===== config.mk =====
export PLATFORM = ihp-sg13g2
export DESIGN_NAME = mem_store_buffer
export DESIGN_NICKNAME = d
export VERILOG_FILES = /design/src/rtl/mem_store_buffer_pkg.sv /design/src/rtl/mem_store_buffer_store_align.sv /design/src/rtl/mem_store_buffer.sv
export SDC_FILE = /design/constraint.sdc
export NUM_CORES = 1
export LEC_CHECK = 0
export BUFFER_PORTS_ARGS = -buffer_cell sg13g2_buf_1
export CORE_ASPECT_RATIO = 0.8
export CORE_MARGIN = 20
export CORE_UTILIZATION = 60
export CTS_BUF_LIST = sg13g2_buf_16
export DETAILED_ROUTE_END_ITERATION = 8
export PLACE_DENSITY = 0.85
export REMOVE_ABC_BUFFERS = 1
export SETUP_SLACK_MARGIN = 0.1
export SLEW_MARGIN = 15
export SYNTH_ARGS = -nofsm -noshare
export SYNTH_HDL_FRONTEND = slang
export SYNTH_SLANG_ARGS = --single-unit

===== constraint.sdc =====
create_clock -name clk -period 3.4 [get_ports clk]
set_input_delay 0.68 -clock clk [delete_from_list [all_inputs] [get_ports clk]]
set_output_delay 0.68 -clock clk [all_outputs]
set_load 0.1 [all_outputs]

===== src/rtl/mem_store_buffer_pkg.sv =====
// Shared store-buffer definitions: store op encodings, byte-enable patterns, exception code
// and the buffered entry layout.
package mem_store_buffer_pkg;

    typedef enum logic [1:0] {
        ST_SW   = 2'b00,
        ST_SH   = 2'b01,
        ST_SB   = 2'b10,
        ST_NONE = 2'b11
    } st_op_e;

    localparam logic [3:0] BE_WORD    = 4'b1111;
    localparam logic [3:0] BE_HALF_LO = 4'b0011;
    localparam logic [3:0] BE_HALF_HI = 4'b1100;
    localparam logic [3:0] BE_BYTE    = 4'b0001;

    localparam logic [4:0] EXC_ADES = 5'd5;

    typedef struct packed {
        logic [31:0] addr;
        logic [31:0] wdata;
        logic [3:0]  byteen;
        logic [31:0] pc;
    } sb_entry_t;

endpackage


===== src/rtl/mem_store_buffer_store_align.sv =====
// Combinational store lane alignment: op + low address bits -> byte enables, replicated data.
// Misalignment is only reported when STORE_ALIGN_EXC_EN is defined.
module store_align
    import mem_store_buffer_pkg::*;
(
    input  logic [1:0]  op,
    input  logic [1:0]  addr_lo,
    input  logic [31:0] data,
    output logic [3:0]  byteen,
    output logic [31:0] wdata,
    output logic        misaligned
);

    always_comb begin
        byteen     = BE_WORD;
        wdata      = data;
        misaligned = 1'b0;
        case (op)
            ST_SW: begin
`ifdef STORE_ALIGN_EXC_EN
                misaligned = (addr_lo != 2'b00);
`endif
            end
            ST_SH: begin
                byteen = addr_lo[1] ? BE_HALF_HI : BE_HALF_LO;
                wdata  = {2{data[15:0]}};
`ifdef STORE_ALIGN_EXC_EN
                misaligned = addr_lo[0];
`endif
            end
            ST_SB: begin
                byteen = BE_BYTE << addr_lo;
                wdata  = {4{data[7:0]}};
            end
            default: begin
                byteen = 4'b0000;
            end
        endcase
    end

endmodule


===== src/rtl/mem_store_buffer.sv =====
// MEM-stage store buffer: aligns sw/sh/sb, queues them in a DEPTH-entry FIFO, drains over valid/ready
// and flags loads to pending words. Optional misaligned-store exception via STORE_ALIGN_EXC_EN.
module mem_store_buffer
    import mem_store_buffer_pkg::*;
#(
    parameter int DEPTH = 4
) (
    input  logic        clk,
    input  logic        rst_n,
    input  logic        st_valid,
    input  logic [1:0]  st_op,
    input  logic [31:0] st_addr,
    input  logic [31:0] st_data,
    input  logic [31:0] st_pc,
    output logic        st_ready,
    output logic        m_valid,
    input  logic        m_ready,
    output logic [31:0] m_addr,
    output logic [31:0] m_wdata,
    output logic [3:0]  m_byteen,
    output logic [31:0] m_pc,
    input  logic        ld_valid,
    input  logic [31:0] ld_addr,
    output logic        ld_hazard,
    output logic        buf_empty,
    output logic        st_exc,
    output logic [31:0] st_badvaddr
);

    localparam int          AW        = $clog2(DEPTH);
    localparam logic [AW:0] CNT_FULL  = (AW + 1)'(DEPTH);
    localparam logic [31:0] WORD_MASK = 32'hFFFF_FFFC;

    sb_entry_t      mem [DEPTH];
    logic [AW-1:0]  head, tail;
    logic [AW:0]    count;
    logic [3:0]     al_byteen;
    logic [31:0]    al_wdata;
    logic           misaligned;
    logic           accept, push, pop;
    logic [DEPTH-1:0] hit;

    store_align u_align (
        .op         (st_op),
        .addr_lo    (st_addr[1:0]),
        .data       (st_data),
        .byteen     (al_byteen),
        .wdata      (al_wdata),
        .misaligned (misaligned)
    );

    // st_ready and m_valid depend only on registered count, so no in->out combinational path.
    assign st_ready  = (count != CNT_FULL);
    assign m_valid   = (count != '0);
    assign buf_empty = (count == '0);
    assign accept    = st_valid && st_ready;
    assign push      = accept && (st_op != ST_NONE) && !misaligned;
    assign pop       = m_valid && m_ready;

    always_ff @(posedge clk or negedge rst_n) begin
        if (!rst_n) begin
            head  <= '0;
            tail  <= '0;
            count <= '0;
        end else begin
            if (push) tail <= tail + 1'b1;
            if (pop)  head <= head + 1'b1;
            case ({push, pop})
                2'b10:   count <= count + 1'b1;
                2'b01:   count <= count - 1'b1;
                default: count <= count;
            endcase
        end
    end

    always_ff @(posedge clk) begin
        if (push) mem[tail] <= '{addr: {st_addr[31:2], 2'b00}, wdata: al_wdata,
                                 byteen: al_byteen, pc: st_pc};
    end

    assign m_addr   = mem[head].addr;
    assign m_wdata  = mem[head].wdata;
    assign m_byteen = mem[head].byteen;
    assign m_pc     = mem[head].pc;

    // An entry is live when its distance from head is below count.
    for (genvar g = 0; g < DEPTH; g++) begin : g_hit
        logic [AW-1:0] offs;
        assign offs   = AW'(g) - head;
        assign hit[g] = ({1'b0, offs} < count) &&
                        (((mem[g].addr ^ ld_addr) & WORD_MASK) == 32'h0) &&
                        (mem[g].byteen != 4'b0000);
    end

    assign ld_hazard = ld_valid && (|hit);

`ifdef STORE_ALIGN_EXC_EN
    always_ff @(posedge clk or negedge rst_n) begin
        if (!rst_n) begin
            st_exc      <= 1'b0;
            st_badvaddr <= '0;
        end else begin
            st_exc <= accept && misaligned;
            if (accept && misaligned) st_badvaddr <= st_addr;
        end
    end
`else
    assign st_exc      = 1'b0;
    assign st_badvaddr = '0;
`endif

endmodule

==> metrics.csv, run 1 <==
metric,value,unit
cp_data_arrival_time,2200,ps
critPathKind,primary input to output pin,
synth-simple-area-share,4.51,%
ys_types,32,
drc,0,
cts_tree,done,
tightestPinTransition,472,ps
diodes,0,
outcome,"finished, final reports clean",
setup_violations,0,
crit_path_start_kind,primary input,
via_count,12589,
avgSynthCellArea,25.3,µm²
die-area,82500,µm²
grt_pass1_vias,13610,
postCtsSetupRepairBufs,0,
synth_comb_area_leader,multiplexers,
multiInputGateArea,14200,µm²
path_cells,"buf_1, xor2_1, nor4_1, nand4_1, nor4_1, nor4_1, nor2b_1, buf_1",
cts_htree_levels,3,
fp.dieH,261,µm
synth-xor-area-share,5.12,%
place_ws,485,ps
insertion_delay,280,ps
regArea,19500,µm²
ant_nets,0,
gp_congestion,0.539,
drt_pass1_iterations,4,
path_common_cell,nor4_1,
syn_to_final_growth,16.1,%
io_buffers,234,
rsz0062_at_grt,no,
coreArea,59400,µm²
wl_per_cell,33.1,µm
muxShareOfSynthArea,26.1,%
cp-end-kind,output pin,
ctsHoldBuffers,0,
seq_area_frac_synth,53.4,%
vdd_drop_max,11100,µV
cts.sinks,399,
antenna_found_initial,0,
io_pins,272,
holdWs,282,ps
relSlewSlack,81.2,%
total_power,24.5,mW
finClkSkew,8.11,ps
drv_cap,0,
numCtsBuffers,59,
mostFrequentLayoutCells,"dfrbpq_1, tiehi, buf_1",
tns,0,ps
yosysWarnings,1,
clk_pin_slew,20,ps
fin_crit_sh,84.7,%
fin_ws,521,ps
tap_cells,0,
cts_root_buffer,buf_16,
cts_buffer_depth,3,
worst-path-max-fanout,4,
routed_wl,70200,µm
place_inst,2056,
start_util,61.6,%
grt_pass1_wl,105000,µm
ys_ff_latch,399,
vias_per_cell,5.93,
fmaxAchievable,0.347,GHz
row_count,57,
p_per_area,576,nW/µm²
required,2720,ps
grt_usage,10.8,%
layout_commonest_cell,dfrbpq_1,
power.leakage,1380,nW
critPathSlowestCell,buf_1,
grt-ovfl-total,0,
grt_max_degree,9,
final_cells,2122,
fill_cells,2387,
fp.dieW,316,µm
nets,2252,
synth_compound_area_share,3.22,%
drt_iter0_drc,570,
drv_fanout,0,
drv_slew,0,
hp-class,flop to flop,
dp_hpwl,54600,µm
cpPeakStageDelay,370,ps
synth_cells,1446,
cts_resized,0,
fin_crit,2880,ps
drive_gt1_share,3.77,%
finalHoldViolCount,0,
netlist_area,36600,µm²
-- registers in the layout (all words and copies together) (netlist names) --
| register | cells |
|---|---|
| head | 2 |
| count | 3 |
| mem | 392 |
| tail | 2 |
-- metal layers --
layer	routed length (µm)	global-route usage, %	up-vias	part of all wire, %
Metal5	0	0	-	0
Metal4	1210	0	0	1.7
Metal3	31400	17.6	241	45
Metal2	37600	26.5	5863	54
Metal1	-	-	6485	-
-- power by group --
| group | total [mW] | switching [mW] | internal (mW) |
|---|---|---|---|
| registers | 10.6 | 1.05 | 9.52 |
| clock network | 4.18 | 1.40 | 2.78 |
| logic | 9.71 | 6.32 | 3.39 |
| total | 24.5 | 8.77 | 15.7 |
-- layout make-up --
class	count	area share [%]
Sequential cell	399	46.0
Multi-Input combinational cell	867	33.5
Tie cell	427	7.29
Clock buffer	65	6.94
Timing Repair Buffer	355	6.12
Inverter	8	0.103
Clock inverter	1	0.0128
-- Yosys cell counts --
cell        n  area [µm²]
dfrbpq_1  399       19500
mux2_1    320        5810
xor2_1    117        1700
mux4_1     98        3730
o21ai_1    89         807
buf_1      88         639
nand2_1    87         631
a21oi_1    38         345
nor4_1     37         403
buf_16     28        1270
buf_2      21         191
buf_8      19         448
and2_1     17         154
buf_4      14         203
nor2_1     14         102
xnor2_1    12         174
nand2b_1   10        90.7
inv_1       8        43.5
nand4_1     7        76.2
nor3_1      6        54.4
nor2b_1     4        36.3
nand2_2     3        32.7
a221oi_1    1        14.5
a22oi_1     1        10.8
and4_1      1        14.5
nand2b_2    1        14.5
nand3_1     1        9.07
nor2_2      1        10.9
nor2b_2     1        12.7
or2_1       1        9.07
tiehi       1        7.26
tielo       1        7.26
-- metrics by stage --
stage / cell area (µm²) / util (%)
2_1_floorplan: 36900 / -
4_1_cts: 42500 / 71.6
3_5_place_dp: 39500 / 66.6
3_3_place_gp: 39500 / 66.6
5_1_grt: 42500 / 71.6
6_report: 42500 / 71.6
-- kinds of logic (layout without fill, tap and decap cells) --
logic type                count (synthesis)  count (layout)
DFF                                     399             399
and+or+nand+nor                         191             191
AOI/OAI and AO/OA                       129             129
other                                     2             427
buffers and inverters                   178             429
xor gates and xnor gates                129             129
muxes                                   418             418
-- final timing paths --
kind                                 startpoint                    to  slack, ps  cells after the start
min                        mem[0][58]$_DFFE_PP_  mem[0][58]$_DFFE_PP_        280                      2
min reg2reg                mem[0][58]$_DFFE_PP_  mem[0][58]$_DFFE_PP_        280                      2
max reg2reg                count[0]$_DFFE_PN0P_  mem[2][27]$_DFFE_PP_       1280                     10
max in group asynchronous                 rst_n  count[2]$_DFFE_PN0P_       2620                      1
max                                 ld_addr[30]             ld_hazard        520                      8
min in group asynchronous                 rst_n  count[1]$_DFFE_PN0P_        750                      1
-- critical path: cells and delay by family --
family,cells,cell delay [ps]
buffers and inverters,2,490
xor gates and xnor gates,1,140
and+or+nand+nor,5,890
No activity file was read; power rests on OpenSTA's default activity.
==> run 2, diff against run 1 <==
- CORE_UTILIZATION: 60 -> 53
- PLACE_DENSITY: 0.85 -> 0.79
- clock period: 3.4 -> 2.6 ns (I/O delays scaled with it)
==> metrics.csv, run 2 (same netlist as run 1, synthesis figures left out) <==
metric,value,unit
relSlewSlack,80.6,%
cp_data_arrival_time,1910,ps
syn_to_final_growth,17.7,%
total_power,32.6,mW
worst-path-max-fanout,4,
final_core_util,63.7,%
grt_max_degree,9,
p_per_area,757,nW/µm²
routed_wl,70500,µm
ctsHoldBuffers,0,
fin_crit,2430,ps
row_count,61,
hp-start,mem[2][55]$_DFFE_PP_,
setup_violations,0,
drt_pass1_iterations,5,
cts_htree_levels,3,
outcome,"finished, final reports clean",
numCtsBuffers,59,
ant_nets,0,
required,2080,ps
fin_crit_sh,93.6,%
antenna_found_initial,0,
rsz0062_at_grt,no,
drc,0,
finClkSkew,8.92,ps
cts.sinks,399,
wl_per_cell,33.0,µm
top_layer_used,Metal4,
cts_buffer_depth,3,
drv_cap,0,
hp-class,flop to flop,
largest_reg_flops,392,
wl_metal4,1050,µm
grt_usage,9.86,%
vdd_drop_max,10400,µV
power.leakage,1870,nW
reg_top3,"mem: 392 flops, count: 3 flops",
mostFrequentLayoutCells,"dfrbpq_1, tiehi, mux2_1",
dp_hpwl,55500,µm
top_register,mem,
nets,2266,
clk_pin_slew,20,ps
insertion_delay,280,ps
vias_per_cell,5.85,
fin_area,43100,µm²
grt-ovfl-total,0,
route.layer.metal2.wl,37000,µm
drv_fanout,0,
diodes,0,
cp-end-kind,output pin,
io_buffers,234,
tightestPinTransition,487,ps
cts_root_buffer,buf_16,
via_count,12495,
tap_cells,0,
layout_commonest_cell,dfrbpq_1,
critPathKind,primary input to output pin,
grt_pass1_wl,106000,µm
drive_gt1_share,6.74,%
fp.dieW,334,µm
drt_iter0_drc,684,
postCtsSetupRepairBufs,0,
wl_metal3,32400,µm
cts_tree,done,
die-area,91800,µm²
finalHoldViolCount,0,
start_util,54.1,%
crit_path_start_kind,primary input,
fmaxAchievable,0.411,GHz
gp_congestion,0.536,
fill_cells,3065,
drv_slew,0,
grt_pass1_vias,13783,
fp.dieH,275,µm
io_pins,272,
cts_resized,0,
regToRegStartpoint,count[0]$_DFFE_PN0P_,
coreArea,67600,µm²
dpl_cell_area,40100,µm²
setup.worst_path.start,ld_addr[24],
## run 2: changes by cell type in the layout (fill, tap and decap cells not counted)
| cell | previous run | this run |
|---|---|---|
| buf_1 | 346 | 296 |
| buf_2 | 8 | 31 |
| buf_4 | 1 | 25 |
| buf_8 | 0 | 17 |
## run 2: path summary, 6_finish.rpt
kind | to | slack (ps) | depth (start not counted)
max in group asynchronous | tail[1]$_DFFE_PN0P_ | 1990 | 1
max | ld_hazard | 170 | 9
min in group asynchronous | count[0]$_DFFE_PN0P_ | 580 | 1
min | mem[2][55]$_DFFE_PP_ | 280 | 2
min reg2reg | mem[2][55]$_DFFE_PP_ | 280 | 2
max reg2reg | mem[3][9]$_DFFE_PP_ | 570 | 7
## run 2: through the flow
| stage | TNS (ps) | setup WS, ps | hold slack [ps] | cells |
|---|---|---|---|---|
| after global routing | 0 | 101 | 296 | 2136 |
| final | 0 | 167 | 284 | 2136 |
| after floorplan | -456960 | -2300 | 262 | 1701 |
| after global placement | 0 | 252 | 270 | 2070 |
| after detailed placement | 0 | 240 | 277 | 2070 |
| after CTS | 0 | 221 | 284 | 2136 |
## run 2: where the power goes
| part | internal (mW) | switching (mW) | total [mW] |
|---|---|---|---|
| Sequential | 12.5 | 1.35 | 13.8 |
| Clock | 3.63 | 1.83 | 5.46 |
| Combinational | 5.06 | 8.31 | 13.4 |
## run 2: final cells by class
class | count | area [µm²] | area share [%]
flip-flops and latches | 399 | 19500 | 45.4
multi-input cells | 867 | 14200 | 33.1
repair buffers | 369 | 3190 | 7.41
tie cells | 427 | 3100 | 7.19
clock buffers | 65 | 2950 | 6.84
inverters | 8 | 43.5 | 0.101
clock inverters | 1 | 5.44 | 0.0126
## run 2: worst max-delay path: stages
cell and delay, ps:
buf_1 130, xor2_1 130, nor4_1 260, buf_1 170, nand4_1 140, nor4_1 160
nor4_1 140, nor2b_1 90, buf_4 190
## run 2: routing by layer
layer	global-route usage, %	up-vias
Metal5	0	-
Metal4	0	0
Metal3	16.5	177
Metal2	23.6	5816
Metal1	-	6502
==> run 3, diff against run 2 <==
- CAP_MARGIN: default -> 20
- MAX_ROUTING_LAYER: default -> Metal4
==> metrics.csv, run 3 (same netlist as run 1, synthesis figures left out) <==
metric,value,unit
outcome,"finished, final reports clean",
rsz0062_at_grt,no,
antenna_found_initial,0,
cts.sinks,399,
io_pins,272,
finClkSkew,8.38,ps
ant_nets,0,
grt_max_degree,9,
row_count,61,
required,2080,ps
crit_path_start_kind,primary input,
drt_pass1_iterations,4,
die-area,91800,µm²
wl_per_cell,33.0,µm
hp-class,flop to flop,
diodes,0,
numCtsBuffers,59,
tns,0,ps
power.leakage,1870,nW
reg_top3,"mem: 392 flops, count: 3 flops",
fin_crit,2390,ps
fp.dieW,334,µm
grt_pass1_wl,106000,µm
vias_per_cell,5.84,
dp_hpwl,55500,µm
layout_commonest_cell,dfrbpq_1,
coreArea,67600,µm²
cp_data_arrival_time,1870,ps
drv_fanout,0,
fin_ws,206,ps
io_buffers,234,
tightestPinTransition,490,ps
cts_root_buffer,buf_16,
insertion_delay,280,ps
setup.worst_path.start,ld_addr[27],
drv_slew,0,
top_register,mem,
regToRegStartpoint,count[0]$_DFFE_PN0P_,
fin_crit_sh,92.1,%
fill_cells,3065,
postCtsSetupRepairBufs,0,
routed_wl,70400,µm
reg2reg_slack,600,ps
fmaxAchievable,0.418,GHz
cts_buffer_depth,3,
tap_cells,0,
clk_pin_slew,20,ps
ctsHoldBuffers,0,
via_count,12478,
final_cells,2136,
place_inst,2070,
worst-path-max-fanout,4,
cts_tree,done,
critPathKind,primary input to output pin,
final_core_util,63.7,%
fp.dieH,275,µm
grt_usage,13.6,%
grt-ovfl-total,0,
cp-end-kind,output pin,
setup_violations,0,
syn_to_final_growth,17.7,%
p_per_area,757,nW/µm²
finalHoldViolCount,0,
drv_cap,0,
place_ws,240,ps
drc,0,
cts_htree_levels,3,
mostFrequentLayoutCells,"dfrbpq_1, tiehi, mux2_1",
gp_congestion,0.667,
hp-start,mem[2][55]$_DFFE_PP_,
nets,2266,
grt_pass1_vias,13890,
holdWs,282,ps
vdd_drop_max,10400,µV
relSlewSlack,80.5,%
drt_iter0_drc,640,
start_util,54.1,%
drive_gt1_share,6.74,%
cts_resized,0,
largest_reg_flops,392,
-- run 3: worst paths after layout --
check,end,depth (start not counted)
setup / recovery,ld_hazard,8
hold / removal,mem[2][55]$_DFFE_PP_,2
setup reg to reg,mem[3][9]$_DFFE_PP_,7
hold reg to reg,mem[2][55]$_DFFE_PP_,2
max in group asynchronous,tail[1]$_DFFE_PN0P_,1
min in group asynchronous,count[0]$_DFFE_PN0P_,1
-- run 3: layout make-up --
type                       count  area, µm²  share of cell area [%]
clock buffer                  65       2950                    6.84
clock inverter                 1       5.44                  0.0126
inverter                       8       43.5                   0.101
multi-input combinational    867      14200                    33.1
sequential                   399      19500                    45.4
tie                          427       3100                    7.19
timing repair buffer         369       3190                    7.41
-- run 3: worst max-delay path: stages --
cell and delay [ps]:
buf_1 130, xor2_1 130, nor4_1 270, nand4_1 220
nor4_1 210, nor4_1 120, nor2b_1 80, buf_4 180
-- run 3: metal layers --
layer   up-vias  routed length [µm]  GRT usage [%]
Metal1     6503                   -              -
Metal2     5813               36900           23.6
Metal3      162               32600           16.5
Metal4        0                 905        0.00921
Metal5        -                   0              -
-- run 3: metrics by stage --
stage | total power [mW] | area [µm²]
floorplan | 24.9 | 36900
global placement | 27.0 | 40100
detailed placement | 27.3 | 40100
CTS | 32.8 | 43100
global route | 33.8 | 43100
finish | 32.6 | 43100
-- run 3: report_power, final --
| part | total, mW | switching [mW] | internal (mW) |
|---|---|---|---|
| clock | 5.46 | 1.82 | 3.63 |
| sequential | 13.8 | 1.34 | 12.5 |
| combinational | 13.4 | 8.30 | 5.06 |
